## src/rtl/accel_frame_ctrl_pkg.sv

```systemverilog
// accel_frame_ctrl_pkg
// Shared definitions for the frame sequencer and its scanout skid buffer:
// FSM state encodings, default geometry, accelerator address window bit
// positions and the word format carried through the skid buffer.
package accel_frame_ctrl_pkg;

    // FSM state encodings
    localparam logic [1:0] ST_IDLE  = 2'd0;  // CPU owns the accelerator port
    localparam logic [1:0] ST_DRAW  = 2'd1;  // accelerator draws the frame
    localparam logic [1:0] ST_SCAN  = 2'd2;  // framebuffer reads being issued
    localparam logic [1:0] ST_FLUSH = 2'd3;  // draining the last words

    // Default geometry
    localparam int ADDR_W_DEF   = 13;
    localparam int FB_WORDS_DEF = 512;
    localparam int TIMEOUT_DEF  = 4095;

    // Datapath widths
    localparam int DATA_W     = 16;
    localparam int PIX_ADDR_W = 9;
    localparam int SCAN_W     = 10;  // one extra bit marks the end of the frame
    localparam int WDOG_W     = 12;

    // Accelerator write address windows: each window is selected by one
    // high-order address bit.
    localparam int WIN_REQ_BIT    = 12;
    localparam int WIN_SPRITE_BIT = 11;
    localparam int WIN_CHAR_BIT   = 10;
    localparam int WIN_CTRL_BIT   = 9;

    // One framebuffer word and the index it was read from
    typedef struct packed {
        logic [PIX_ADDR_W-1:0] addr;
        logic [DATA_W-1:0]     data;
    } pixWord_t;

endpackage

```

## src/rtl/accel_frame_ctrl_scan_skid.sv

```systemverilog
// accel_scan_skid
// Two-entry FIFO between the framebuffer read port and the pixel output
// handshake. The writer must never push into a full buffer unless the head
// is popped in the same cycle; the sequencer guarantees this by counting
// reads in flight before issuing.
// Ports:
//   clk_i, reset_i      clock, asynchronous active-low reset
//   pushValid/pushWord  word returned by the framebuffer
//   outReady            downstream accepts the head word this cycle
//   outValid/outWord    head word presented downstream
//   count               number of stored entries (0..2)
module accel_scan_skid
    import accel_frame_ctrl_pkg::*;
(
    input  logic       clk_i,
    input  logic       reset_i,
    input  logic       pushValid,
    input  pixWord_t   pushWord,
    input  logic       outReady,
    output logic       outValid,
    output pixWord_t   outWord,
    output logic [1:0] count
);

    pixWord_t   headReg, headNext;
    pixWord_t   tailReg, tailNext;
    logic [1:0] countReg, countNext;
    logic       pop;

    assign outValid = (countReg != 2'd0);
    assign outWord  = headReg;
    assign count    = countReg;
    assign pop      = outValid & outReady;

    always_comb begin
        headNext  = headReg;
        tailNext  = tailReg;
        countNext = countReg + 2'(pushValid) - 2'(pop);
        case (countReg)
            2'd0: begin
                if (pushValid) headNext = pushWord;
            end
            2'd1: begin
                // A push either refills the head being popped or queues behind it
                if (pop) begin
                    if (pushValid) headNext = pushWord;
                end else if (pushValid) begin
                    tailNext = pushWord;
                end
            end
            default: begin
                if (pop) begin
                    headNext = tailReg;
                    if (pushValid) tailNext = pushWord;
                end
            end
        endcase
    end

    always_ff @(posedge clk_i or negedge reset_i) begin
        if (!reset_i) begin
            headReg  <= '0;
            tailReg  <= '0;
            countReg <= 2'd0;
        end else begin
            headReg  <= headNext;
            tailReg  <= tailNext;
            countReg <= countNext;
        end
    end

endmodule

```

## src/rtl/accel_frame_ctrl.sv

```systemverilog
// accel_frame_ctrl
// Frame-level sequencer for the sprite/text accelerator. Between frames the
// CPU drives the accelerator port directly; on a frame tick the accelerator
// is given the framebuffer (ext=0) until it signals completion or the
// watchdog expires, then the framebuffer is read out word by word and
// streamed to the display serializer through a 2-entry skid buffer.
// Ports:
//   clk_i, reset_i                   clock, asynchronous active-low reset
//   frame_i                          one-cycle frame tick
//   cpu_waddr_i/cpu_data_i/cpu_write_i/cpu_raddr_i  CPU access
//   cpu_stall_o                      CPU must hold its access
//   accel_ext_o                      1 = accelerator under external control
//   accel_waddr_o/accel_data_o/accel_write_o/accel_raddr_o  accelerator port
//   accel_data_i                     framebuffer read data (1-cycle latency)
//   accel_done_i                     accelerator completion pulse
//   pix_data_o/pix_addr_o/pix_valid_o/pix_ready_i  scanout stream
//   frame_done_o, frame_drop_o       one-cycle status pulses
//   timeout_o                        sticky draw-timeout flag
module accel_frame_ctrl
    import accel_frame_ctrl_pkg::*;
#(
    parameter int ADDR_W_p   = ADDR_W_DEF,
    parameter int FB_WORDS_p = FB_WORDS_DEF,
    parameter int TIMEOUT_p  = TIMEOUT_DEF
) (
    input  logic                  clk_i,
    input  logic                  reset_i,
    input  logic                  frame_i,
    input  logic [ADDR_W_p-1:0]   cpu_waddr_i,
    input  logic [DATA_W-1:0]     cpu_data_i,
    input  logic                  cpu_write_i,
    input  logic [PIX_ADDR_W-1:0] cpu_raddr_i,
    output logic                  cpu_stall_o,
    output logic                  accel_ext_o,
    output logic [ADDR_W_p-1:0]   accel_waddr_o,
    output logic [DATA_W-1:0]     accel_data_o,
    output logic                  accel_write_o,
    output logic [PIX_ADDR_W-1:0] accel_raddr_o,
    input  logic [DATA_W-1:0]     accel_data_i,
    input  logic                  accel_done_i,
    output logic [DATA_W-1:0]     pix_data_o,
    output logic [PIX_ADDR_W-1:0] pix_addr_o,
    output logic                  pix_valid_o,
    input  logic                  pix_ready_i,
    output logic                  frame_done_o,
    output logic                  frame_drop_o,
    output logic                  timeout_o
);

    // The watchdog reaches TIMEOUT_p on the edge that leaves DRAW
    localparam logic [WDOG_W-1:0] WDOG_LAST = WDOG_W'(TIMEOUT_p - 1);
    localparam logic [SCAN_W-1:0] SCAN_END  = SCAN_W'(FB_WORDS_p);

    logic [1:0]            stateReg, stateNext;
    logic [WDOG_W-1:0]     wdogReg;
    logic [SCAN_W-1:0]     scanReg, scanNext;
    logic                  inflightReg;
    logic [PIX_ADDR_W-1:0] inflightAddrReg;
    logic                  timeoutReg, frameDoneReg, frameDropReg;

    logic                  issue, expire, drained, pop;
    logic [2:0]            occupancy;
    logic [1:0]            skidCount;
    pixWord_t              skidIn, skidOut;

    assign pop      = pix_valid_o & pix_ready_i;
    assign scanNext = scanReg + SCAN_W'(1);

    // Entries held plus the read already in flight, crediting the word that
    // leaves this cycle so a steady stream sustains one read per cycle.
    assign occupancy = {1'b0, skidCount} + {2'b00, inflightReg} - {2'b00, pop};

    always_comb begin
        stateNext = stateReg;
        issue     = 1'b0;
        expire    = 1'b0;
        drained   = ~inflightReg &
                    ((skidCount == 2'd0) || ((skidCount == 2'd1) && pop));
        case (stateReg)
            ST_IDLE: begin
                if (frame_i) stateNext = ST_DRAW;
            end
            ST_DRAW: begin
                // Completion beats an expiry on the same edge
                if (accel_done_i) begin
                    stateNext = ST_SCAN;
                end else if (wdogReg == WDOG_LAST) begin
                    expire    = 1'b1;
                    stateNext = ST_SCAN;
                end
            end
            ST_SCAN: begin
                issue = (occupancy < 3'd2);
                if (issue && (scanNext == SCAN_END)) stateNext = ST_FLUSH;
            end
            default: begin
                if (drained) stateNext = ST_IDLE;
            end
        endcase
    end

    always_ff @(posedge clk_i or negedge reset_i) begin
        if (!reset_i) begin
            stateReg        <= ST_IDLE;
            wdogReg         <= '0;
            scanReg         <= '0;
            inflightReg     <= 1'b0;
            inflightAddrReg <= '0;
            timeoutReg      <= 1'b0;
            frameDoneReg    <= 1'b0;
            frameDropReg    <= 1'b0;
        end else begin
            stateReg        <= stateNext;
            wdogReg         <= (stateReg == ST_DRAW) ? wdogReg + WDOG_W'(1) : '0;
            if (stateReg != ST_SCAN) scanReg <= '0;
            else if (issue)          scanReg <= scanNext;
            inflightReg     <= issue;
            inflightAddrReg <= scanReg[PIX_ADDR_W-1:0];
            timeoutReg      <= timeoutReg | expire;
            frameDoneReg    <= (stateReg == ST_FLUSH) && drained;
            frameDropReg    <= frame_i && (stateReg != ST_IDLE);
        end
    end

    assign skidIn.addr = inflightAddrReg;
    assign skidIn.data = accel_data_i;

    accel_scan_skid u_skid (
        .clk_i     (clk_i),
        .reset_i   (reset_i),
        .pushValid (inflightReg),
        .pushWord  (skidIn),
        .outReady  (pix_ready_i),
        .outValid  (pix_valid_o),
        .outWord   (skidOut),
        .count     (skidCount)
    );

    // CPU port passes straight through in IDLE; writes are blocked otherwise
    assign accel_ext_o   = (stateReg != ST_DRAW);
    assign cpu_stall_o   = (stateReg != ST_IDLE);
    assign accel_waddr_o = cpu_waddr_i;
    assign accel_data_o  = cpu_data_i;
    assign accel_write_o = (stateReg == ST_IDLE) & cpu_write_i;
    assign accel_raddr_o = (stateReg == ST_IDLE) ? cpu_raddr_i
                                                 : scanReg[PIX_ADDR_W-1:0];

    assign pix_data_o    = skidOut.data;
    assign pix_addr_o    = skidOut.addr;
    assign frame_done_o  = frameDoneReg;
    assign frame_drop_o  = frameDropReg;
    assign timeout_o     = timeoutReg;

endmodule

```

## config.mk

```make
export PLATFORM = asap7
export DESIGN_NAME = accel_frame_ctrl
export DESIGN_NICKNAME = d
export VERILOG_FILES = /design/src/rtl/accel_frame_ctrl_pkg.sv /design/src/rtl/accel_frame_ctrl_scan_skid.sv /design/src/rtl/accel_frame_ctrl.sv
export SDC_FILE = /design/constraint.sdc
export NUM_CORES = 1
export LEC_CHECK = 0
export BUFFER_PORTS_ARGS = -buffer_cell BUFx4_ASAP7_75t_R
export CAP_MARGIN = 20
export CORE_MARGIN = 1
export CORE_UTILIZATION = 33
export CORNER = TC
export DETAILED_ROUTE_END_ITERATION = 10
export REMOVE_ABC_BUFFERS = 1
export SLEW_MARGIN = 20
export SYNTH_ARGS = -nofsm -noshare
export SYNTH_HDL_FRONTEND = slang
export SYNTH_SLANG_ARGS = --single-unit
export TNS_END_PERCENT = 10
```

## constraint.sdc

```tcl
# times in ps, capacitances in fF
create_clock -name clk_i -period 320 [get_ports clk_i]
set_clock_uncertainty 10 [all_clocks]
set_input_delay 0 -clock clk_i [delete_from_list [all_inputs] [get_ports clk_i]]
set_output_delay 0 -clock clk_i [all_outputs]
set_load 0.5 [all_outputs]
```

## Yosys cells after proc, flatten, opt, wreduce, memory -nomap -nowiden

Index checks and enable logic that the tools add are counted.

- Flip-flop bits (word level): 89
- Input bits: 60

- Add/subtract/negate cells: 6
- Magnitude comparators: 1
- Eq/ne operators: 13
- Multiplexer cells: 22
- Bitwise gates (word level): 6
- Reduce and logical (&&, ||, !) cells: 16

Operators by type and width:

| operator | number |
|---|---|
| $mux W25 | 6 |
| $pmux W25 S2 | 2 |
| $mux W10 | 2 |
| $add A12 B1 Y12 const B | 1 |
| $eq A12 B12 Y1 const B | 1 |
| $mux W12 | 1 |
| $add A10 B1 Y10 const B | 1 |
| $eq A10 B10 Y1 const B | 1 |
| $mux W2 | 5 |
| $ne A2 B2 Y1 const B | 5 |
| $reduce_bool A2 Y1 | 5 |
| $mux W9 | 1 |
| $pmux W2 S3 | 1 |
| $eq A2 B1 Y1 const B | 2 |
| $eq A2 B2 Y1 const B | 2 |
| $logic_and A1 B1 Y1 | 4 |
| $logic_not A2 Y1 | 2 |
| $mux W1 | 4 |
| $reduce_and A4 Y1 | 1 |
| $reduce_bool A4 Y1 | 1 |
| $add A2 B1 Y3 | 1 |
| $and A1 B1 Y1 | 3 |
| $lt A3 B2 Y1 const B | 1 |
| $ne A3 B3 Y1 const B | 1 |
| other kinds (9) | 10 |

## Longest topological paths before layout

Gate-level depths: netlist of the first run.

- Depth in word-level cells: 7
- Gate-level depth with buffers: 8
- Mapped depth without buffers: 5

## Cells and area by module

Synthesis of the first run repeated with hierarchy kept, for this count alone.

- Cells, all modules: 475
- Area total of the unflattened synthesis: 66.645 µm²

Modules (own cells, without submodules):

| module | times used | cells an instance | area an instance (µm²) | sequential area each (µm²) |
|---|---|---|---|---|
| accel_scan_skid | 1 | 262 | 37.923 | 19.712 |
| accel_frame_ctrl | 1 | 213 | 28.723 | 14.026 |

## Worst setup path after synthesis of the first run

Ideal clock, no wire load.

- Kind: register -> register
- Start: reg u_skid.countReg[1], in the netlist u_skid.count[1]
- End: reg scanReg[6]
- Setup time: 20.9 ps
- Arrival time: 243.9 ps
- Data required time: 289.1 ps
- Path slack: 45.3 ps
- Stages on the path, launching flop included: 7
- Path buffers: 1
- Period minus slack after synthesis: 274.7 ps
- Path through: DFFASRHQNx1 -> BUFx6f -> AO21x2 -> OAI21x1 -> OR5x1 -> NAND2x1 -> OA211x2

- Word-level cells in the longest chain between the ends: 6
- Elaborated cells on any way between the ends: 7
- Those cells by class: 2 x add/sub; 1 x order compare; 1 x mux; 1 x bitwise; 2 x reduce/logical

Ends and longest elaborated chain:

| element | RTL line | text |
|---|---|---|
| start: declaration | accel_frame_ctrl_scan_skid.sv:27 | `logic [1:0] countReg, countNext;` |
| start signal: assignment | accel_frame_ctrl_scan_skid.sv:68 | `countReg <= countNext;` |
| parallel branches: the longest is 2 deep, another holds $add A2 B1 Y3 | - |  |
| $sub A3 B1 Y3 * | accel_frame_ctrl.sv:71 | `assign occupancy = {1'b0, skidCount} + {2'b00, inflightReg} - {2'b00, pop};` |
| $lt A3 B2 Y1 * | accel_frame_ctrl.sv:93 | `issue = (occupancy < 3'd2);` |
| $mux W1 * | accel_frame_ctrl.sv:79 | `case (stateReg)` |
| $reduce_bool A2 Y1 (no line) * | - |  |
| end signal: assignment | accel_frame_ctrl.sv:116 | `else if (issue) scanReg <= scanNext;` |
| end: declaration | accel_frame_ctrl.sv:56 | `logic [SCAN_W-1:0] scanReg, scanNext;` |

Every way passes the cells marked *.
A chain may end at the register's enable or synchronous reset.

## Worst setup path after layout of the first run

- Start: reg u_skid.countReg[1], in the netlist u_skid.count[1]
- End: reg u_skid.tailReg[0] (netlist name)

- Word-level cells in the longest chain between the ends: 4
- Elaborated cells on any way between the ends: 9
- Those cells by class: 2 x eq/ne; 1 x mux; 2 x bitwise; 4 x reduce/logical

Ends and longest elaborated chain:

| element | RTL line | text |
|---|---|---|
| $reduce_bool A2 Y1 | accel_frame_ctrl_scan_skid.sv:30 | `assign outValid = (countReg != 2'd0);` |
| $and A1 B1 Y1 | accel_frame_ctrl_scan_skid.sv:33 | `assign pop = outValid & outReady;` |
| $ne A2 B2 Y1 (no line) or $reduce_bool A2 Y1 (tied branches) | - |  |
| $reduce_and A3 Y1 (no line) | - |  |
| end signal: assignment | accel_frame_ctrl_scan_skid.sv:67 | `tailReg <= tailNext;` |
| end: declaration | accel_frame_ctrl_scan_skid.sv:26 | `pixWord_t tailReg, tailNext;` |

Several ways; a longest one is shown, not always the timed one.

==> impl_results.md, run 1 <==
* Status: complete, no violations
* Most frequent cells in the layout: BUFx2 (97), DFFASRHQNx1 (89), TIEHIx1 (89)
* Core area at 191.1 um^2
* Maximum clock path buffer count at 2
* TritonCTS clock tree: done
* Max Cap Viol at 0
* Die W at 15.94 um
* H-tree levels at 3
* Final Hold Fails at 0
* All-layer global routing usage at 6.892%
* Critical Path End Type: flip-flop
* Dpl hpwl at 914.1 um
* Max Fclk at 3304 MHz
* Final setup viols at 0
* Syn. warnings at 1
* Share of cells above drive strength 1 at 42.50%
* Die Y-Extent at 15.94 um
* FP Rows at 51
* M3 usage at 13.33%
* GR Overflow Total at 0
* Worst-path clk slew at 27 ps
* Nets at 728
* Worst Path Max Fanout at 15
* CTS root buf: BUFx4
* Avg Vias per Cell at 6.101
* Number of port buffers at 71
* Setup crit start kind: flip-flop
* M2 Resource Use GR at 14.53%
* WL/cell at 1.794 um
* Min Clock Period, post-route at 302.7 ps
* Fin util at 44.30%
* Largest net degree at the start of global routing at 90
* Largest family of logic cells by synthesized area: simple AND/OR/NAND/NOR gates
* Via count at 4728
* Synth Register Bits at 89
* Lkg Pwr at 60.61 nW
* Final setup TNS at 0 ps
* Reg2Reg Depth at 7
* Worst Max-Slew Pin Slew at 206.7 ps
* Post-synthesis xor/xnor area fraction at 2.047%
* Worst-case vdd ir drop at 4.939 mV
* RR Startpoint: u_skid.count[1]$_DFF_PN0_
* Post-Syn Area at 64.11 um^2
* Mean Syn Cell Area at 0.1464 um^2
* Drt pass-1 iters at 3
* RSZ-0062 raised after global routing: false
* First-pass GRT wire length at 2229 um
* Power Dens Cells at 17810 mW/mm^2
* Antenna Nets Post-Route at 0
* Post-synthesis adder-cell area fraction at 0%
* Simple-gate share of the synthesized area at 18.06%
* Worst slew margin at 35.41%
* Area fraction in compound gates after synthesis at 17.49%
* Layer with the highest usage: M2
* Crit path kind: flip-flop to flip-flop
* Worst Hold Launch: accel_data_i[10]
* Critical Path AT at 342 ps
* CTS Sinks at 89
* Routability cong. at 0.5257
* IO Pins at 130
* R2R Setup Slk at 17 ps
* Num CTS Buffers at 9
* Final slew viol count at 0
* M4 usage at 3.014%
* Gate Count Post-Synth at 438
* Final WS setup at 17.35 ps
* WP data required at 359 ps
* Initial DRC count at 163
* Setup WS pre-CTS at 34.29 ps
* Hold slack at 3.262 ps
* Post-route cell area at 84.67 um^2
* Worst r2r dst: u_skid.tailReg[0]$_DFFE_PN0P_
* Seq/Total Area, Yosys at 52.63%
* Area Growth Syn to Fin at 32.07%
* Initial core utilization at 33.55%
* DRC errors left at 0
* Min-Delay Path Class: primary input to flip-flop
* Total Wirelength at 1390 um
* Sink of the worst hold path: u_skid.outWord[10]$_DFFE_PN0P_
* Commonest non-fill, non-tap cell in the layout: BUFx2
* # diodes at 0
* Worst-Skew Late Latency at 66 ps
* Synth unique cells at 25
* Vias in the first global route at 4536
* Placed Area at 75.41 um^2
* Die area at 254.0 um^2
* Fin crit share at 94.58%
* Hold path depth at 6
final cells by class:
cell class | count | area (um^2)
clock buffers | 13 | 1.575
well taps | 102 | 2.974
repair buffers | 182 | 15.76
multi-input cells | 243 | 24.12
tie cells | 89 | 3.893
flip-flops and latches | 89 | 33.74
fillers | 999 | 106.4
inverters | 54 | 2.362
clock inverters | 3 | 0.2479
per-layer routing:
metal	vias up	part of all wire (%)	wire (um)
M3	261	48	664
M5	20	5.3	74
M4	103	9.5	132
M7	-	0	0
M6	2	0.79	11
M2	2578	36	507
M1	1764	-	-
registers in the layout (all words and copies together) (netlist names):
signal and count:
u_skid.outWord 25, u_skid.tailReg 25, wdogReg 12, scanReg 10, inflightAddrReg 9, stateReg 2
u_skid.count 2, frame_done_o 1, frame_drop_o 1, inflightReg 1, timeout_o 1
per-stage QoR:
stage | power (mW) | instances
floorplan | 1.057 | 475
global placement | 1.250 | 659
detailed placement | 1.260 | 659
CTS | 1.517 | 764
global route | 1.572 | 775
finish | 1.508 | 775
cell families (layout without fill, tap and decap cells):
group                     count (synthesis)  after routing
buffers and inverters                   105            252
xor gates and xnor gates                  8              8
AOI/OAI and AO/OA                       105            105
other                                     1             89
and+or+nand+nor                         130            130
DFF                                      89             89
synth_stat cells:
library cell,instances,area share [%]
BUFx3,5,0.68
XNOR2x2,3,0.75
XOR2x2,3,0.75
XNOR2x1,2,0.55
DFFASRHQNx1,89,53
NAND2x1,66,9.0
TIEHIx1,1,0.068
BUFx6f,1,0.23
OAI21x1,7,1.3
OR2x2,8,1.1
AO21x1,20,2.7
AND3x1,25,3.4
NOR2x1,1,0.14
INVx1,54,3.7
OA21x2,32,5.1
OR4x1,4,0.64
AND2x4,1,0.23
OR3x1,10,1.4
OA211x2,27,4.9
OR5x1,3,0.55
BUFx2,45,5.1
OAI22x1,1,0.23
AOI21x1,17,3.1
AO21x2,1,0.16
AND2x2,12,1.6
power by group:
part,internal [mW],total (mW),switching (mW)
Sequential,0.486,0.576,0.0899
Clock,0.0945,0.208,0.113
Combinational,0.415,0.724,0.309
worst max path at each step:
stage,startpoint,end,cells after the start
after global routing,stateReg[0]$_DFFE_PN0P_,accel_raddr_o[0],6
after floorplan,u_skid.count[1]$_DFF_PN0_,u_skid.tailReg[0]$_DFFE_PN0P_,4
final,u_skid.count[1]$_DFF_PN0_,u_skid.tailReg[0]$_DFFE_PN0P_,7
after CTS,stateReg[1]$_DFFE_PN0P_,accel_raddr_o[0],5
after global placement,scanReg[1]$_DFFE_PN0P_,scanReg[9]$_DFFE_PN0P_,5
after detailed placement,u_skid.count[1]$_DFF_PN0_,scanReg[6]$_DFFE_PN0P_,5
worst max-delay path, cell delays in order, from the launching register on:
cell,delay (ps)
DFFASRHQNx1,88
INVx1,27
OR2x2,28
AO21x2,36
BUFx3,38
NAND2x1,18
OA21x2,23
BUFx2,17
repair_timing:
item                                   4_1_cts  5_1_grt
setup endpoints to repair                    0        2
setup buffers                                0        3
endpoints found under the hold margin      168       10
hold buffers                                89        8
Power figures use the tool's default switching activity.
==> run 2, diff against run 1 <==
--- a/config.mk
+++ b/config.mk
@@ -8,7 +8,7 @@
 export BUFFER_PORTS_ARGS = -buffer_cell BUFx4_ASAP7_75t_R
 export CAP_MARGIN = 20
 export CORE_MARGIN = 1
-export CORE_UTILIZATION = 33
+export CORE_UTILIZATION = 30
 export CORNER = TC
 export DETAILED_ROUTE_END_ITERATION = 10
 export REMOVE_ABC_BUFFERS = 1
==> impl_results.md, run 2 (synthesis results as in run 1) <==
* Max Fclk at 3241 MHz
* Hold Buf Count CTS at 109
* Post-CTS Setup Bufs at 0
* Status: complete, no violations
* Core area at 208.6 um^2
* Die W at 16.62 um
* Max Cap Viol at 0
* Worst Path Max Fanout at 50
* Number of port buffers at 71
* Min Clock Period, post-route at 308.5 ps
* Non-filler instance count after layout at 788
* DR WL M4 at 135 um
* Dpl hpwl at 921.3 um
* Multi-input combinational cell area at 24.12 um^2
* Total Wirelength at 1419 um
* DRC errors left at 0
* Avg Vias per Cell at 6.032
* RSZ-0062 raised after global routing: false
* Lkg Pwr at 60.46 nW
* Fillcell total at 1018
* Initial core utilization at 30.73%
* Vias in the first global route at 4615
* Power Dens Cells at 17520 mW/mm^2
* Die Y-Extent at 16.62 um
* TritonCTS clock tree: done
* CTS Sinks at 89
* Initial DRC count at 80
* Area Growth Syn to Fin at 33.64%
* Worst-Skew Late Latency at 68 ps
* # diodes at 0
* Crit path kind: flip-flop to flip-flop
* Final setup viols at 0
* Nets at 737
* Commonest non-fill, non-tap cell in the layout: BUFx2
* Min-Delay Path Class: primary input to primary output
* All-layer global routing usage at 6.288%
* Die area at 276.2 um^2
* Num CTS Buffers at 9
* Hold slack at 4.051 ps
* CTS root buf: BUFx4
* Critical Path End Type: flip-flop
* Worst-path clk slew at 29 ps
* Antenna Nets Post-Route at 0
* Final slew viol count at 0
* GR Overflow Total at 0
* Critical Path AT at 351 ps
* FP Rows at 53
* Worst slew margin at 45.83%
* Maximum clock path buffer count at 2
* M3 Routed Length at 671 um
* Fin crit share at 96.41%
* Via count at 4753
* IO Pins at 130
* Final Hold Fails at 0
* M2 WL at 533 um
* Drt pass-1 iters at 4
* Routability cong. at 0.5202
* WL/cell at 1.801 um
* Worst-case vdd ir drop at 5.040 mV
* Setup crit start kind: flip-flop
* H-tree levels at 3
* First-pass GRT wire length at 2268 um
* Most frequent cells in the layout: BUFx2 (109), DFFASRHQNx1 (89), TIEHIx1 (89)
* Largest net degree at the start of global routing at 90
* Register area at 33.74 um^2
* Share of cells above drive strength 1 at 43.26%
* WP data required at 362 ps
* Worst Max-Slew Pin Slew at 173.3 ps
* Placed Instances at 662
* Fin util at 41.06%
==> run 2: cell type report <==
class,instances,area share (%)
Sequential cell,89,39.38
Multi-Input combinational cell,243,28.15
Timing Repair Buffer,191,19.09
Tie cell,89,4.544
Tap cell,106,3.608
Inverter,54,2.757
Clock inverter,7,1.396
Clock buffer,9,1.072
==> run 2: worst paths after layout <==
path / startpoint / end / slack [ps] / depth (start not counted)
worst max-delay path: u_skid.count[1]$_DFF_PN0_ / u_skid.tailReg[13]$_DFFE_PN0P_ / 11 / 7
worst min-delay path: cpu_data_i[3] / accel_data_o[3] / 4 / 1
worst max register to register: u_skid.count[1]$_DFF_PN0_ / u_skid.tailReg[13]$_DFFE_PN0P_ / 11 / 7
worst min register to register: u_skid.outWord[8]$_DFFE_PN0P_ / u_skid.outWord[8]$_DFFE_PN0P_ / 46 / 1
max in group asynchronous: reset_i / scanReg[1]$_DFFE_PN0P_ / 229 / 6
min in group asynchronous: reset_i / u_skid.tailReg[10]$_DFFE_PN0P_ / 7 / 6
==> run 2: per-stage QoR <==
stage          TNS (ps)  area [um^2]  power [mW]  setup slack, ps
4_1_cts               0        85.60       1.514            18.81
5_1_grt               0        85.67       1.568            2.498
2_1_floorplan     -9010        64.09       1.057           -288.8
3_3_place_gp          0        75.44       1.249            40.08
3_5_place_dp          0        75.44       1.259            34.05
6_report              0        85.67       1.501            11.48
==> run 2: power breakdown <==
| part | total (mW) | leakage [nW] | switching (mW) | internal (mW) |
|---|---|---|---|---|
| Clock | 0.197 | 2.04 | 0.131 | 0.0662 |
| Sequential | 0.576 | 15.5 | 0.0906 | 0.486 |
| Combinational | 0.728 | 43.0 | 0.309 | 0.419 |
==> run 2: worst max-delay path, stage by stage, from the launching register on <==
cell	delay, ps
DFFASRHQNx1	88
INVx1	31
OR2x2	29
AO21x2	25
BUFx10	36
NAND2x1	22
OA21x2	24
BUFx2	18
==> run 2: layer usage <==
| metal | up-vias | GRT usage [%] |
|---|---|---|
| M5 | 18 | 2.126 |
| M6 | 2 | 0.6092 |
| M4 | 98 | 2.983 |
| M7 | - | 0 |
| M2 | 2592 | 13.50 |
| M1 | 1782 | - |
| M3 | 261 | 12.00 |
==> run 3, diff against run 2 <==
--- a/config.mk
+++ b/config.mk
@@ -11,6 +11,7 @@
 export CORE_UTILIZATION = 30
 export CORNER = TC
 export DETAILED_ROUTE_END_ITERATION = 10
+export MAX_ROUTING_LAYER = M5
 export REMOVE_ABC_BUFFERS = 1
 export SLEW_MARGIN = 20
 export SYNTH_ARGS = -nofsm -noshare
==> impl_results.md, run 3 (synthesis results as in run 1) <==
* Status: complete, no violations
* Non-filler instance count after layout at 781
* IO Pins at 130
* Num CTS Buffers at 9
* Register area at 33.74 um^2
* Placed Instances at 662
* Worst-path clk slew at 27 ps
* Final setup viols at 0
* Worst-Skew Late Latency at 65 ps
* M3 Routed Length at 657 um
* Drt pass-1 iters at 2
* RSZ-0062 raised after global routing: false
* Routability cong. at 0.5476
* Min Clock Period, post-route at 306.2 ps
* Critical Path AT at 345 ps
* Power Dens Cells at 17650 mW/mm^2
* Setup crit start kind: flip-flop
* Max Cap Viol at 0
* H-tree levels at 3
* Initial DRC count at 100
* Core area at 208.6 um^2
* Crit path kind: flip-flop to flip-flop
* Vias in the first global route at 4532
* Post-route cell area at 84.99 um^2
* CTS root buf: BUFx4
* Commonest non-fill, non-tap cell in the layout: BUFx2
* Area Growth Syn to Fin at 32.57%
* DRC errors left at 0
* Worst slew margin at 56.58%
* Die Y-Extent at 16.62 um
* All-layer global routing usage at 8.052%
* FP Rows at 53
* Die area at 276.2 um^2
* Critical Path End Type: flip-flop
* Via count at 4683
* Initial core utilization at 30.73%
* Largest net degree at the start of global routing at 90
* Die W at 16.62 um
* Worst Max-Slew Pin Slew at 138.9 ps
* Multi-input combinational cell area at 24.12 um^2
* Avg Vias per Cell at 5.996
* Fin util at 40.73%
* Worst Path Max Fanout at 50
* Fin crit share at 95.69%
* Antenna Nets Post-Route at 0
* Max Fclk at 3266 MHz
* Worst-case vdd ir drop at 4.731 mV
* Fillcell total at 1040
* GR Overflow Total at 0
* Placed Area at 75.44 um^2
* Number of port buffers at 71
* WP data required at 359 ps
* First-pass GRT wire length at 2232 um
* # diodes at 0
* Final WS setup at 13.81 ps
* Final slew viol count at 0
* Dpl hpwl at 912.9 um
* Setup WS pre-CTS at 33.21 ps
* Nets at 730
* CTS Sinks at 89
* Final Hold Fails at 0
* Share of cells above drive strength 1 at 42.67%
* Most frequent cells in the layout: BUFx2 (101), DFFASRHQNx1 (89), TIEHIx1 (89)
* TritonCTS clock tree: done
* Maximum clock path buffer count at 2
* M2 WL at 568 um
* DR WL M4 at 108 um
* Total Wirelength at 1386 um
* Lkg Pwr at 60.05 nW
* Min-Delay Path Class: primary input to flip-flop
* WL/cell at 1.775 um
[run 3: stage by stage]
step | power (mW) | hold slack, ps | TNS [ps]
after CTS | 1.502 | 0.9126 | 0
final | 1.500 | 3.312 | 0
after global placement | 1.249 | -9.938 | 0
after detailed placement | 1.258 | -9.938 | 0
after global routing | 1.567 | 0.1872 | 0
after floorplan | 1.057 | -31.16 | -9010
[run 3: path summary, 6_finish.rpt]
check,startpoint,endpoint,slack [ps],cells past startpoint
hold reg to reg,u_skid.outWord[2]$_DFFE_PN0P_,u_skid.outWord[2]$_DFFE_PN0P_,46,1
max in group asynchronous,reset_i,stateReg[0]$_DFFE_PN0P_,248,5
hold / removal,accel_data_i[7],u_skid.outWord[7]$_DFFE_PN0P_,3,6
min in group asynchronous,reset_i,u_skid.outWord[10]$_DFFE_PN0P_,4,5
setup reg to reg,u_skid.count[0]$_DFF_PN0_,u_skid.tailReg[13]$_DFFE_PN0P_,14,7
setup / recovery,u_skid.count[0]$_DFF_PN0_,u_skid.tailReg[13]$_DFFE_PN0P_,14,7
[run 3: power breakdown]
group          total (mW)  switching (mW)  internal, mW
Combinational       0.730           0.309         0.422
Sequential          0.575          0.0893         0.486
Clock               0.194           0.111        0.0827
[run 3: final cells by class]
class                   count  share of cell area [%]
flip-flops and latches     89                   39.70
multi-input cells         243                   28.38
repair buffers            184                   18.70
tie cells                  89                   4.581
well taps                 106                   3.637
inverters                  54                   2.779
clock buffers              13                   1.664
clock inverters             3                  0.5661
[run 3: layer usage]
layer  vias up  share of wire (%)  global-route usage [%]
M7           -                  0                       -
M1        1767                  -                       -
M4          95                7.8                   2.772
M2        2577                 41                   14.31
M6           0                  0                       -
M5           0                3.8                   1.558
M3         244                 47                   11.76
[run 3: worst max-delay path: stages (launching register included)]
cell	delay [ps]
DFFASRHQNx1	81
OR2x2	36
OR2x2	24
AO21x2	25
BUFx10	36
NAND2x1	22
OA21x2	24
BUFx2	18
[run 3: what timing repair did]
action                                  4_1_cts  5_1_grt
setup buffers                                 0        3
hold buffers                                 90       10
endpoints found under the hold margin       166       10
endpoints found under the setup margin        0        1
